File: config.mk
export PLATFORM = ihp-sg13g2
export DESIGN_NAME = scan_decoder
export DESIGN_NICKNAME = d
export VERILOG_FILES = /design/src/rtl/scan_decoder.sv
export SDC_FILE = /design/constraint.sdc
export NUM_CORES = 1
export LEC_CHECK = 0
export BUFFER_PORTS_ARGS = -buffer_cell sg13g2_buf_2
export CAP_MARGIN = 20
export CORE_MARGIN = 22
export CORE_UTILIZATION = 30
export CTS_BUF_LIST = sg13g2_buf_8
export DETAILED_ROUTE_END_ITERATION = 12
export PLACE_DENSITY_LB_ADDON = 0.25
export SYNTH_ARGS = -nofsm -noshare
export SYNTH_HDL_FRONTEND = slang
export SYNTH_SLANG_ARGS = --single-unit
File: constraint.sdc
create_clock -name clk -period 1.4 [get_ports clk]
set_input_delay 0.07 -clock clk [delete_from_list [all_inputs] [get_ports clk]]
set_output_delay 0.07 -clock clk [all_outputs]
set_load 0.01 [all_outputs]
File: src/rtl/scan_decoder.sv
// Registered N-to-2^N one-hot decoder with enable, plus auto-scan up/down
// with programmable dwell and a retriggerable one-shot pulse mode.
module scan_decoder #(
  parameter int N       = 2,
  parameter int DWELL_W = 4
) (
  input  logic                 clk,
  input  logic                 rst_n,
  input  logic                 en,
  input  logic [1:0]           mode,
  input  logic [N-1:0]         sel,
  input  logic                 load,
  input  logic [DWELL_W-1:0]   dwell,
  output logic [(1<<N)-1:0]    y,
  output logic [N-1:0]         idx,
  output logic                 wrap,
  output logic                 busy
);

  localparam int OUT_W = 1 << N;

  typedef enum logic [1:0] {
    MODE_DIRECT    = 2'b00,
    MODE_SCAN_UP   = 2'b01,
    MODE_SCAN_DOWN = 2'b10,
    MODE_PULSE     = 2'b11
  } mode_e;

  function automatic logic [OUT_W-1:0] onehot(input logic [N-1:0] v);
    logic [OUT_W-1:0] r;
    r    = '0;
    r[v] = 1'b1;
    return r;
  endfunction

  mode_e              mode_cur;
  mode_e              prev_mode;
  logic [DWELL_W-1:0] dwell_reg;
  logic [DWELL_W-1:0] cnt;

  logic [OUT_W-1:0]   y_n;
  logic [N-1:0]       idx_n;
  logic               wrap_n;
  logic               busy_n;
  logic [DWELL_W-1:0] dwell_n;
  logic [DWELL_W-1:0] cnt_n;

  logic               mode_chg;
  logic [DWELL_W-1:0] cnt_eff;
  logic               busy_eff;
  logic               step_due;

  assign mode_cur = mode_e'(mode);
  assign mode_chg = (mode_cur != prev_mode);

  // A mode change clears timing state before the new mode acts on this edge.
  assign cnt_eff  = mode_chg ? '0 : cnt;
  assign busy_eff = mode_chg ? 1'b0 : busy;
  // >= keeps cnt bounded even if dwell_reg was lowered while cnt was running.
  assign step_due = (cnt_eff >= dwell_reg);

  always_ff @(posedge clk) begin
    if (!rst_n) begin
      y         <= '0;
      idx       <= '0;
      wrap      <= 1'b0;
      busy      <= 1'b0;
      dwell_reg <= '0;
      cnt       <= '0;
      prev_mode <= MODE_DIRECT;
    end else begin
      y         <= y_n;
      idx       <= idx_n;
      wrap      <= wrap_n;
      busy      <= busy_n;
      dwell_reg <= dwell_n;
      cnt       <= cnt_n;
      prev_mode <= mode_cur;
    end
  end

  always_comb begin
    y_n     = y;
    idx_n   = idx;
    wrap_n  = 1'b0;
    busy_n  = 1'b0;
    dwell_n = dwell_reg;
    cnt_n   = '0;

    if (!en) begin
      y_n = '0;
    end else begin
      case (mode_cur)
        MODE_DIRECT: begin
          idx_n = sel;
          y_n   = onehot(sel);
          if (load) dwell_n = dwell;
        end

        MODE_SCAN_UP, MODE_SCAN_DOWN: begin
          if (load) begin
            idx_n   = sel;
            dwell_n = dwell;
          end else if (step_due) begin
            if (mode_cur == MODE_SCAN_UP) begin
              idx_n  = idx + 1'b1;
              wrap_n = (idx == {N{1'b1}});
            end else begin
              idx_n  = idx - 1'b1;
              wrap_n = (idx == {N{1'b0}});
            end
          end else begin
            cnt_n = cnt_eff + 1'b1;
          end
          // y follows the index that is being registered this edge.
          y_n = onehot(idx_n);
        end

        MODE_PULSE: begin
          if (load) begin
            idx_n   = sel;
            dwell_n = dwell;
            y_n     = onehot(sel);
            busy_n  = 1'b1;
          end else if (busy_eff && !step_due) begin
            cnt_n  = cnt_eff + 1'b1;
            busy_n = 1'b1;
            y_n    = onehot(idx);
          end else begin
            y_n = '0;
          end
        end

        default: begin
          y_n = '0;
        end
      endcase
    end
  end

endmodule

* Yosys cells after proc, flatten, opt, wreduce, memory -nomap -nowiden
Index checks and enable logic that the tools add are counted.
** Word-level totals
- Bits in registers :: 18
- Input port bits :: 12
- Output and inout bits :: 8
- Word-level logic and storage cells :: 70
** Operators by class
- $add $sub $neg :: 3
- $lt $le $gt $ge :: 7
- Eq/ne operators :: 7
- Multiplexer cells :: 28
- Bitwise gates (word level) :: 4
- Reductions and logical operators :: 14
** Operators with widths (number)
- two-way mux 4 bit :: 9
- two-way mux 2 bit :: 6
- case mux 4 bit (3 select lines) :: 1
- less-than comparator 2 x 3 -> 1 bit (second input constant) :: 3
- case mux 4 bit (2 select lines) :: 1
- two-way mux 1 bit :: 7
- demux 1 bit (select 2 bit) :: 3
- equality test 2 bit (second input constant) :: 3
- >= comparator 2 x 1 -> 1 bit (second input constant) :: 3
- case mux 2 bit (3 select lines) :: 1
- AND reduction 2 bit :: 3
- OR reduction 5 bit :: 1
- adder 4 x 1 -> 4 bit (second input constant) :: 1
- >= comparator 4 bit :: 1
- logical AND 1 bit :: 4
- logical NOT 2 bit :: 2
- inverter 1 bit :: 4
- OR reduction 4 bit :: 1
- AND reduction 3 bit :: 1
- adder 2 x 1 -> 2 bit (second input constant) :: 1
- equality test 2 x 1 -> 1 bit (second input constant) :: 1
- inequality test 2 x 1 -> 1 bit (second input constant) :: 1
- inequality test 2 bit :: 1
- inequality test 2 bit (second input constant) :: 1
- other kinds (3) :: 3

* Longest topological paths before layout
Gate-level depths: netlist of run 1.
- Depth in word-level cells :: 12
- Mapped depth :: 7
- Gate-level depth less buffers :: 6

* Least setup slack after synthesis of run 1
No wires, ideal clock.
- Path type :: reg-to-reg
- Start point :: register cnt[3]
- End point :: register y[2]
- Setup time :: 127 ps
- Arrival :: 1009 ps
- Required time :: 1273 ps
- Slack :: 264 ps
- Stages on the path, launching flop included :: 8
- Path buffers :: 1
- Clock period less this slack :: 1136 ps
- Path through :: dfrbpq_1 -> nor2b_1 -> a221oi_1 -> nand2b_1 -> a22oi_1 -> buf_4 -> mux2_1 -> o21ai_1
** On the way
- Longest elaborated chain between the ends :: 11
** Ends and longest elaborated chain
- from (decl) :: RTL line 39 : logic [DWELL_W-1:0] cnt;
- from (signal assigned) :: RTL line 77 : cnt <= cnt_n;
- two-way mux 4 bit * :: RTL line 57 : assign cnt_eff = mode_chg ? '0 : cnt;
- >= comparator 4 bit * :: RTL line 60 : assign step_due = (cnt_eff >= dwell_reg);
- two-way mux 2 bit :: RTL line 104 : end else if (step_due) begin
- two-way mux 2 bit :: RTL line 101 : if (load) begin
- two-way mux 2 bit :: RTL line 93 : case (mode_cur)
- two-way mux 2 bit :: RTL line 90 : if (!en) begin
- less-than comparator 2 x 3 -> 1 bit (implied by the code) / >= comparator 2 x 1 -> 1 bit (equally long branches) :: RTL line 32 : r[v] = 1'b1;
- logical AND 1 bit (implied by the code) :: RTL line 32
- two-way mux 1 bit (implied by the code) :: RTL line 32
- demux 1 bit (select 2 bit) :: RTL line 32
- case mux 4 bit (3 select lines) * :: RTL line 93
- to (signal assigned) :: RTL line 72 : y <= y_n;
- to (decl) :: RTL line 14 : output logic [(1<<N)-1:0] y,
Every way passes the cells marked *; elsewhere a longest branch is shown, timed or not. The select of a mux whose other input is x is not followed.
A chain may end at the register's enable or synchronous reset.

* Final worst setup path of run 1
- Start point :: register dwell_reg[0]
- End point :: register y[0]
** On the way
- Longest elaborated chain between the ends :: 10
** Ends and longest elaborated chain
- from (decl) :: RTL line 38 : logic [DWELL_W-1:0] dwell_reg;
- from (signal assigned) :: RTL line 76 : dwell_reg <= dwell_n;
- >= comparator 4 bit * :: RTL line 60
- two-way mux 2 bit :: RTL line 104
- two-way mux 2 bit :: RTL line 101
- two-way mux 2 bit :: RTL line 93
- two-way mux 2 bit :: RTL line 90
- less-than comparator 2 x 3 -> 1 bit (implied by the code) / >= comparator 2 x 1 -> 1 bit (equally long branches) :: RTL line 32
- logical AND 1 bit (implied by the code) :: RTL line 32
- two-way mux 1 bit (implied by the code) :: RTL line 32
- demux 1 bit (select 2 bit) :: RTL line 32
- case mux 4 bit (3 select lines) * :: RTL line 93
Marked as above.

==> metrics.md, run 1 <==
| Metric | Value |
|---|---|
| Worst Skew | `0.002040 ns` |
| Commonest non-fill, non-tap cells in the layout | `21 x buf_2, 18 x dfrbpq_1, 18 x tiehi` |
| TritonCTS buffer count | `5` |
| Outcome | `finished clean` |
| Worst EP arrival | `1.30 ns` |
| Reg power frac | `55.5%` |
| Final setup viols | `0` |
| Initial DRC Count | `56` |
| Port Buffers | `19` |
| Final ANT Viol Nets | `0` |
| R2r endpoint | `y[0]$_SDFF_PN0_` |
| GR Util All Layers | `3.672%` |
| Syn_area_per_cell | `14.56 um2` |
| Area leader, netlist | `dfrbpq_1` |
| Yosys top cell area share | `40.10%` |
| CTS Buffer Depth | `2` |
| Core Region | `7105 um2` |
| Clock Tree Root | `buf_8` |
| Hpwl dp | `3.372 mm` |
| Min Tclk post-route | `1.293 ns` |
| RSZ-0062 raised after global routing | `false` |
| Max-slew violations | `0` |
| Maximum clock frequency | `773.6 MHz` |
| Antenna violations before repair | `0` |
| Crit-path cells | `nor2b_1, a221oi_1, nand2b_1, a22oi_1, buf_2, mux2_1, o21ai_1` |
| First drt pass iteration count | `4` |
| First-pass GRT wire length | `6.919 mm` |
| Critical register-to-register path startpoint | `dwell_reg[0]$_SDFFE_PN0P_` |
| Syn Std Cell Area | `2199 um2` |
| Antenna Cells | `0` |
| DR vias | `1137` |
| Share of cells above drive strength 1 | `13.66%` |
| Syn. warnings | `1` |
| Pwr/cell area | `490.1 nW/um2` |
| CP Launch Type | `flip-flop` |
| H-tree levels | `2` |
| Starting Density | `30.95%` |
| Comb pwr share | `13.0%` |
| Max Cap Viol | `0` |
| HP Start | `dwell[2]` |
| Largest net degree at the start of global routing | `9` |
| Worst slew pin tran | `0.2512 ns` |
| Ports | `20` |
| Worst setup path startpoint | `dwell_reg[0]$_SDFFE_PN0P_` |
| Sw power | `0.2470 mW` |
| Worst hold path type | `in -> reg` |
| Fin crit share | `92.34%` |
| WL per Instance | `20.99 um` |
| Post-Syn Instances | `151` |
| Crit Path Class | `reg -> reg` |
| Number of synthesized register bits | `18` |
| Setup TNS | `0 ns` |
| Die Ht | `129.6 um` |
| Internal | `1.064 mW` |
| Taps Inserted | `0` |
| # nets final | `217` |
| Crit. End Element | `flip-flop` |
| Reg2Reg Depth | `7` |
| FILL cells | `476` |
| Max-fanout violation count | `0` |
| Clock Power Share | `31.5%` |
| Max-Slew Margin vs Limit | `89.98%` |
| Worst-path maximum fanout | `3` |
| Max stage delay on crit path | `0.20 ns` |
| CP top delay family | `compound AO/OA/AOI/OAI gates` |
| Drt drc | `0` |
| Register clock-pin slew on the reported worst setup and hold paths | `0.03 ns` |
| Row Count | `22` |
| Most common cell after layout, fill and taps aside | `buf_2` |
| Skew-Pair Late Insertion Delay | `0.14 ns` |
| DR vias/cell | `5.546` |
| Register area share after synthesis | `40.10%` |
| Buf/Inv on CP | `1` |
| CTS tree | `done` |
| P_leak | `285.0 nW` |
| Cell variety after synth | `27` |
| Worst path required time | `1.41 ns` |
| Vias in the first global route | `1176` |
| Remaining global-route overflow | `0` |
| Die area | `16800 um2` |
| Switching Fraction | `18.84%` |
| Clock tree sinks | `18` |
| RePlAce Congestion | `0.4910` |
| Maximum vdd drop | `3.006 mV` |
| Area grow syn2layout | `21.70%` |
| Die X | `129.6 um` |
| Overall Power | `1.312 mW` |
| Routed wire length | `4.302 mm` |
| Final hold vios | `0` |
| Leading post-synthesis cells by cell area | `dfrbpq_1 40%, nand2_1 5.0%, nor2b_1 5.0%` |
| R2r setup slk | `0.11 ns` |
| WHS Path Cells | `3` |
| Slowest cell on the critical path | `dfrbpq_1` |
| Hold Path End | `dwell_reg[2]$_SDFFE_PN0P_` |
## layout make-up
class | count | area [um2] | share of cell area (%)
Clock buffer | 5 | 117.9 | 4.407
Clock inverter | 2 | 10.89 | 0.4068
Inverter | 4 | 21.77 | 0.8136
Multi-Input combinational cell | 122 | 1214 | 45.36
Sequential cell | 18 | 881.8 | 32.95
Tie cell | 18 | 130.6 | 4.881
Timing Repair Buffer | 36 | 299.4 | 11.19
## through the flow
stage,setup WS (ns),cells,area [um2],util (%),hold slack [ns]
after global placement,0.1114,197,2537,35.70,0.2544
after floorplan,0.2641,168,2322,-,0.1565
after global routing,0.01971,205,2676,37.67,0.1133
after CTS,0.04924,204,2665,37.51,0.1052
final,0.1073,205,2676,37.67,0.1073
after detailed placement,0.1049,197,2537,35.70,0.2576
## cells by family (layout without fill, tap and decap cells)
family | Yosys count | in the layout | synth area share [%]
xor gates and xnor gates | 7 | 7 | 4.621
muxes | 5 | 5 | 4.208
other | 1 | 18 | 0.3301
DFF | 18 | 18 | 40.10
AOI/OAI and AO/OA | 31 | 31 | 14.51
buffers and inverters | 10 | 47 | 4.374
and+or+nand+nor | 79 | 79 | 31.85
## per-layer routing
| layer | wire length, um | track usage, % | vias up |
|---|---|---|---|
| Metal5 | 0 | 0 | - |
| Metal4 | 47 | 0 | 0 |
| Metal3 | 1819 | 5.431 | 11 |
| Metal2 | 2435 | 9.817 | 495 |
| Metal1 | - | - | 631 |
## worst reg2reg max path, delay by kind of cell, from the launching register on
| family | cells | stage delay, ns |
|---|---|---|
| AOI/OAI and AO/OA | 3 | 0.37 |
| DFF | 1 | 0.20 |
| and+or+nand+nor | 2 | 0.29 |
| muxes | 1 | 0.17 |
| buffers and inverters | 1 | 0.13 |
## synth_stat cells
| master | number |
|---|---|
| a21o_1 | 2 |
| a21oi_1 | 9 |
| a221oi_1 | 3 |
| a22oi_1 | 8 |
| and2_1 | 9 |
| and3_1 | 2 |
| buf_1 | 3 |
| buf_4 | 2 |
| buf_8 | 1 |
| dfrbpq_1 | 18 |
| inv_1 | 4 |
| mux2_1 | 4 |
| mux2_2 | 1 |
| nand2_1 | 15 |
| nand2b_1 | 6 |
| nand3_1 | 9 |
| nand3b_1 | 2 |
| nor2_1 | 12 |
| nor2b_1 | 12 |
| nor3_1 | 4 |
| nor4_1 | 5 |
| o21ai_1 | 9 |
| or2_2 | 1 |
| or3_1 | 2 |
| tiehi | 1 |
| xnor2_1 | 5 |
| xor2_1 | 2 |
## repair_timing
| action | 4_1_cts | 5_1_grt |
|---|---|---|
| setup buffers | 0 | 1 |
| resized for setup | 0 | 2 |
| hold buffers | 0 | 0 |
| setup endpoints to repair | 0 | 6 |
## power by group through the flow
stage / Clock (mW) / Sequential [mW] / Combinational [mW]
after global placement: 0 / 0.733 / 0.169
after detailed placement: 0 / 0.733 / 0.168
after CTS: 0.427 / 0.728 / 0.169
after global routing: 0.446 / 0.729 / 0.190
after floorplan: 0 / 0.736 / 0.119
final: 0.413 / 0.728 / 0.170
## worst max path at each step
stage | to | slack [ns] | cells past startpoint
after detailed placement | idx[0]$_SDFFE_PN0P_ | 0.10 | 7
after global routing | y[0]$_SDFF_PN0_ | 0.02 | 7
after floorplan | y[2]$_SDFF_PN0_ | 0.26 | 7
after global placement | cnt[2]$_SDFF_PN0_ | 0.11 | 7
final | y[0]$_SDFF_PN0_ | 0.11 | 7
after CTS | y[0]$_SDFF_PN0_ | 0.05 | 7
No activity file was read; power rests on OpenSTA's default activity.
==> inputs of run 2 (changes only) <==
--- a/config.mk
+++ b/config.mk
@@ -11,7 +11,8 @@
 export CORE_UTILIZATION = 30
 export CTS_BUF_LIST = sg13g2_buf_8
 export DETAILED_ROUTE_END_ITERATION = 12
-export PLACE_DENSITY_LB_ADDON = 0.25
+export PLACE_DENSITY = 0.51
+export SETUP_SLACK_MARGIN = 0.1
 export SYNTH_ARGS = -nofsm -noshare
 export SYNTH_HDL_FRONTEND = slang
 export SYNTH_SLANG_ARGS = --single-unit
==> metrics.md, run 2 (synthesis gave the netlist of run 1 again) <==
| Metric | Value |
|---|---|
| Fin crit share | `89.69%` |
| Routed wire length | `4.382 mm` |
| DR vias/cell | `5.786` |
| Row Count | `22` |
| WHS Path Cells | `3` |
| Antenna Cells | `0` |
| Hold Path End | `dwell_reg[3]$_SDFFE_PN0P_` |
| Worst Skew | `0.005621 ns` |
| Hpwl dp | `3.504 mm` |
| Crit Path Class | `reg -> reg` |
| CP top delay family | `compound AO/OA/AOI/OAI gates` |
| Post-CTS Hold Buffers | `0` |
| CTS tree | `done` |
| Drt drc | `0` |
| Clock tree sinks | `18` |
| Worst-path maximum fanout | `5` |
| First drt pass iteration count | `4` |
| Buf/Inv on CP | `1` |
| CTS Buffer Depth | `2` |
| Switching Fraction | `19.38%` |
| Die area | `16800 um2` |
| Outcome | `finished clean` |
| Worst path required time | `1.41 ns` |
| TritonCTS buffer count | `5` |
| Internal | `1.071 mW` |
| DR vias | `1192` |
| Final setup viols | `0` |
| Largest net degree at the start of global routing | `9` |
| Reg2Reg Depth | `7` |
| Initial DRC Count | `71` |
| Core Region | `7105 um2` |
| Starting Density | `30.95%` |
| Crit. End Element | `flip-flop` |
| Maximum vdd drop | `6.243 mV` |
| Sw power | `0.2574 mW` |
| HP Start | `dwell[3]` |
| P_leak | `284.4 nW` |
| Commonest non-fill, non-tap cells in the layout | `20 x buf_2, 18 x tiehi, 16 x buf_1` |
| Metal4 usage | `0%` |
| RePlAce Congestion | `0.4735` |
| Remaining global-route overflow | `0` |
| Register clock-pin slew on the reported worst setup and hold paths | `0.03 ns` |
| R2r endpoint | `y[1]$_SDFF_PN0_` |
| Critical register-to-register path startpoint | `cnt[3]$_SDFF_PN0_` |
| H-tree levels | `2` |
| Hold WS | `0.1094 ns` |
| Die Ht | `129.6 um` |
| GR Util All Layers | `3.784%` |
| Max-fanout violation count | `0` |
| Share of cells above drive strength 1 | `17.96%` |
| Worst hold path type | `in -> reg` |
| Metal3 Use GR | `5.596%` |
| Pwr/cell area | `488.7 nW/um2` |
| Final hold vios | `0` |
| Setup TNS | `0 ns` |
| WL per Instance | `21.27 um` |
| Maximum clock frequency | `796.4 MHz` |
| # nets final | `218` |
| Port Buffers | `19` |
| Max-slew violations | `0` |
| Crit-path cells | `nor2b_1, a221oi_1, nand2b_1, a22oi_1, buf_4, mux2_1, o21ai_1` |
| Overall Power | `1.328 mW` |
| Most common cell after layout, fill and taps aside | `buf_2` |
| RSZ-0062 raised after global routing | `true` |
| Taps Inserted | `0` |
| Worst EP arrival | `1.27 ns` |
| Final ANT Viol Nets | `0` |
| Worst setup path startpoint | `cnt[3]$_SDFF_PN0_` |
| First-pass GRT wire length | `7.250 mm` |
| Die X | `129.6 um` |
| Max-Slew Margin vs Limit | `91.99%` |
| R2r setup slk | `0.14 ns` |
| CP Launch Type | `flip-flop` |
| Max stage delay on crit path | `0.20 ns` |
| Clock Tree Root | `buf_8` |
| Max Cap Viol | `0` |
| Clock Power Share | `31.7%` |
| Metal2 GRT Util | `10.12%` |
| Vias in the first global route | `1212` |
| Min Tclk post-route | `1.256 ns` |
| Antenna violations before repair | `0` |
| Area grow syn2layout | `23.60%` |
| Worst slew pin tran | `0.2008 ns` |
| Slowest cell on the critical path | `dfrbpq_2` |
| Reg power frac | `55.0%` |
| GRT busiest layer | `Metal2` |
| Skew-Pair Late Insertion Delay | `0.14 ns` |
| Ports | `20` |
| Comb pwr share | `13.3%` |
## run 2: per-stage QoR
step	worst slack (ns)	util, %	area, um2	cells
after floorplan	0.2641	-	2322	168
after global placement	0.1172	35.62	2531	195
after detailed placement	0.09000	35.62	2531	195
after CTS	0.1200	37.54	2667	203
after global routing	0.05219	38.25	2718	206
final	0.1443	38.25	2718	206
## run 2: power by group through the flow
| stage | clock [mW] | sequential, mW | combinational, mW |
|---|---|---|---|
| finish | 0.421 | 0.730 | 0.177 |
| global placement | 0 | 0.734 | 0.168 |
| CTS | 0.433 | 0.729 | 0.171 |
| global route | 0.453 | 0.732 | 0.195 |
| floorplan | 0 | 0.736 | 0.119 |
| detailed placement | 0 | 0.735 | 0.168 |
## run 2: repair_timing
action / CTS / global route
gates resized for setup: 0 / 9
setup endpoints to repair: 4 / 10
pin swaps: 1 / 5
setup buffers: 1 / 3
## run 2: layout make-up
cell class	instances	area, um2
multi-input cells	122	1234
fillers	464	4387
clock inverters	2	10.89
flip-flops and latches	18	890.9
inverters	4	21.77
repair buffers	37	312.1
clock buffers	5	117.9
tie cells	18	130.6
## run 2: layer usage
| layer | wire [um] | vias to the layer above |
|---|---|---|
| Metal5 | 0 | - |
| Metal3 | 1857 | 34 |
| Metal4 | 172 | 0 |
| Metal1 | - | 635 |
| Metal2 | 2352 | 523 |
## run 2: tightest hold or removal path, stage by stage
cell,delay (ns)
buf_2,0.06
nand3_1,0.03
a21oi_1,0.05
## run 2: worst max path at each step
stage | endpoint | slack [ns] | cells past startpoint
CTS | y[1]$_SDFF_PN0_ | 0.12 | 7
floorplan | y[2]$_SDFF_PN0_ | 0.26 | 7
finish | y[1]$_SDFF_PN0_ | 0.14 | 7
detailed placement | y[1]$_SDFF_PN0_ | 0.09 | 7
global placement | y[3]$_SDFF_PN0_ | 0.12 | 7
global route | y[0]$_SDFF_PN0_ | 0.05 | 7
==> inputs of run 3 (changes only) <==
--- a/config.mk
+++ b/config.mk
@@ -5,9 +5,10 @@
 export SDC_FILE = /design/constraint.sdc
 export NUM_CORES = 1
 export LEC_CHECK = 0
+export ABC_AREA = 1
 export BUFFER_PORTS_ARGS = -buffer_cell sg13g2_buf_2
 export CAP_MARGIN = 20
-export CORE_MARGIN = 22
+export CORE_MARGIN = 20
 export CORE_UTILIZATION = 30
 export CTS_BUF_LIST = sg13g2_buf_8
 export DETAILED_ROUTE_END_ITERATION = 12
==> constraint.sdc (replaced) <==
create_clock -name clk -period 1.25 [get_ports clk]
set_input_delay 0.0625 -clock clk [delete_from_list [all_inputs] [get_ports clk]]
set_output_delay 0.0625 -clock clk [all_outputs]
set_load 0.01 [all_outputs]
==> metrics.md, run 3 <==
| Metric | Value |
|---|---|
| Outcome | `finished, violations left` |
| Failing checks | `setup timing` |
| Starting Density | `31.69%` |
| Cell mode on critical path | `nand2_2` |
| Clock tree sinks | `18` |
| GRT busiest layer | `Metal2` |
| P_leak | `242.7 nW` |
| GR Util All Layers | `3.960%` |
| Max-Slew Margin vs Limit | `91.73%` |
| Commonest non-fill, non-tap cells in the layout | `28 x nand2_1, 28 x buf_1, 23 x inv_1` |
| CTS Buffer Depth | `2` |
| First-pass GRT wire length | `6.840 mm` |
| Worst path required time | `1.26 ns` |
| Placed cells | `215` |
| Fin crit share | `110.8%` |
| Pwr/cell area | `528.0 nW/um2` |
| Min Tclk post-route | `1.384 ns` |
| Worst-path maximum fanout | `6` |
| Most frequent cell after synthesis | `nand2_1` |
| Setup TNS | `-0.9424 ns` |
| Final hold vios | `0` |
| Register area share after synthesis | `41.97%` |
| Port Buffers | `19` |
| Area grow syn2layout | `35.06%` |
| Yosys top cell area share | `41.97%` |
| Metal3 Use GR | `5.940%` |
| Core Region | `6630 um2` |
| Clock Tree Root | `buf_8` |
| WL per Instance | `18.08 um` |
| Syn. warnings | `1` |
| FILL cells | `448` |
| DR vias/cell | `4.987` |
| TritonCTS buffer count | `5` |
| H-tree levels | `2` |
| Reg power frac | `54.7%` |
| Maximum clock frequency | `722.3 MHz` |
| Layout Utilization | `42.80%` |
| Skew-Pair Late Insertion Delay | `0.14 ns` |
| Worst setup path startpoint | `prev_mode[0]$_SDFF_PN0_` |
| Syn Std Cell Area | `2101 um2` |
| Buf/Inv on CP | `1` |
| Internal | `1.199 mW` |
| First drt pass iteration count | `4` |
| Final setup viols | `12` |
| Non-filler instance count after layout | `235` |
| R2r setup slk | `-0.13 ns` |
| Initial DRC Count | `56` |
| Die X | `123.7 um` |
| Remaining global-route overflow | `0` |
| Taps Inserted | `0` |
| Crit-path cells | `xnor2_1, buf_1, nand2_2, nor2b_2, nand2_1, nand2_2, nand2_2, nand2_2, nand2_2, nand2_2, nand2_2, nor3_2, nand2_1, a21oi_2` |
| Largest net degree at the start of global routing | `9` |
| CP Launch Type | `flip-flop` |
| Most frequent cells after synthesis | `35 x nand2_1, 22 x inv_1, 18 x dfrbpq_1` |
| Clock Power Share | `30.3%` |
| Worst setup margin | `-0.1345 ns` |
| Switching Fraction | `19.97%` |
| Top FF cell, synth | `dfrbpq_1` |
| Register clock-pin slew on the reported worst setup and hold paths | `0.03 ns` |
| Maximum vdd drop | `6.914 mV` |
| Row Count | `21` |
| Worst hold path type | `in -> reg` |
| Metal4 usage | `0%` |
| Hold WS | `0.1304 ns` |
| Routed wire length | `4.248 mm` |
| R2r endpoint | `y[2]$_SDFF_PN0_` |
| Post-Syn Instances | `161` |
| Max-fanout violation count | `0` |
| Vias in the first global route | `1178` |
| Die Ht | `123.7 um` |
| Slowest cell on the critical path | `dfrbpq_1` |
| Antenna violations before repair | `0` |
| Critical register-to-register path startpoint | `prev_mode[0]$_SDFF_PN0_` |
| Leading post-synthesis cells by cell area | `dfrbpq_1 42%, nand2_1 12%, a21oi_1 7.3%` |
| Crit Path Class | `reg -> reg` |
| Reg2Reg Depth | `14` |
| RePlAce Congestion | `0.4819` |
| Die area | `15300 um2` |
| Area leader, netlist | `dfrbpq_1` |
| Number of synthesized register bits | `18` |
| Max-slew violations | `0` |
| Ports | `20` |
| Drt drc | `0` |
| Max stage delay on crit path | `0.18 ns` |
| Cell variety after synth | `21` |
| CP top delay family | `simple AND/OR/NAND/NOR gates` |
| DR vias | `1172` |
| RSZ-0062 raised after global routing | `true` |
| Share of cells above drive strength 1 | `26.81%` |
| Crit. End Element | `flip-flop` |
| Post-CTS Hold Buffers | `0` |
| CP endpoint | `y[2]$_SDFF_PN0_` |
| # nets final | `247` |
| Max Cap Viol | `0` |
| Worst slew pin tran | `0.2075 ns` |
| Worst Skew | `0.003643 ns` |
| Stages on the worst setup path | `14` |
| Metal2 GRT Util | `10.49%` |
| Worst EP arrival | `1.39 ns` |
| Hpwl dp | `3.276 mm` |
| Final ANT Viol Nets | `0` |
| Sw power | `0.2992 mW` |
| CTS tree | `done` |
| Antenna Cells | `0` |
| Comb pwr share | `15.0%` |
| Syn_area_per_cell | `13.05 um2` |
## run 3: how the worst min path moves through the flow
stage / to / slack [ns] / depth (start not counted) / startpoint
after floorplan: prev_mode[0]$_SDFF_PN0_ / 0.14 / 2 / mode[0]
after CTS: dwell_reg[1]$_SDFFE_PN0P_ / 0.12 / 3 / dwell[1]
final: dwell_reg[1]$_SDFFE_PN0P_ / 0.13 / 3 / dwell[1]
after global routing: dwell_reg[1]$_SDFFE_PN0P_ / 0.13 / 3 / dwell[1]
after detailed placement: dwell_reg[1]$_SDFFE_PN0P_ / 0.27 / 3 / dwell[1]
after global placement: dwell_reg[1]$_SDFFE_PN0P_ / 0.27 / 3 / dwell[1]
## run 3: cells by family (layout without fill, tap and decap cells)
family | after synthesis | after routing | synth area share, %
AND/OR/NAND/NOR | 86 | 86 | 35.41
AO/OA/AOI/OAI | 27 | 27 | 12.00
buffers and inverters | 23 | 80 | 6.131
flip-flops | 18 | 18 | 41.97
XOR/XNOR | 6 | 6 | 4.145
other | 1 | 18 | 0.3454
## run 3: tightest hold or removal path: stages
cell and delay, ns:
buf_2 0.06, o21ai_1 0.08, a21oi_1 0.03
## run 3: layer usage
metal | wire length (um) | part of all wire [%]
Metal2 | 2359 | 56
Metal3 | 1745 | 41
Metal4 | 143 | 3.4
Metal5 | 0 | 0
## run 3: timing repair
item                                   CTS  global route
setup buffers                            4             9
endpoints found under the hold margin    0             0
setup endpoints to repair               12            12
pin swaps                                1             5
gates resized for setup                 12             9
## run 3: metrics by stage
stage,worst slack (ns),total power [mW],cell area [um2]
finish,-0.1345,1.498,2838
CTS,-0.1047,1.487,2738
global route,-0.2239,1.557,2838
global placement,-0.1343,1.015,2535
detailed placement,-0.1321,1.016,2535
floorplan,0.03912,0.9441,2224
## run 3: area by class of cell
| type | instances | area [um2] | share of cell area, % |
|---|---|---|---|
| timing repair buffer | 51 | 417.3 | 14.71 |
| clock buffer | 5 | 117.9 | 4.156 |
| multi-input combinational | 119 | 1158 | 40.79 |
| clock inverter | 2 | 10.89 | 0.3836 |
| inverter | 22 | 121.6 | 4.284 |
| sequential | 18 | 881.8 | 31.07 |
| tie | 18 | 130.6 | 4.604 |
## run 3: power by group through the flow
| stage | logic (mW) | registers [mW] | clock network (mW) |
|---|---|---|---|
| 2_1_floorplan | 0.119 | 0.825 | 0 |
| 5_1_grt | 0.250 | 0.820 | 0.486 |
| 3_5_place_dp | 0.191 | 0.825 | 0 |
| 6_report | 0.225 | 0.819 | 0.455 |
| 3_3_place_gp | 0.190 | 0.825 | 0 |
| 4_1_cts | 0.202 | 0.819 | 0.465 |
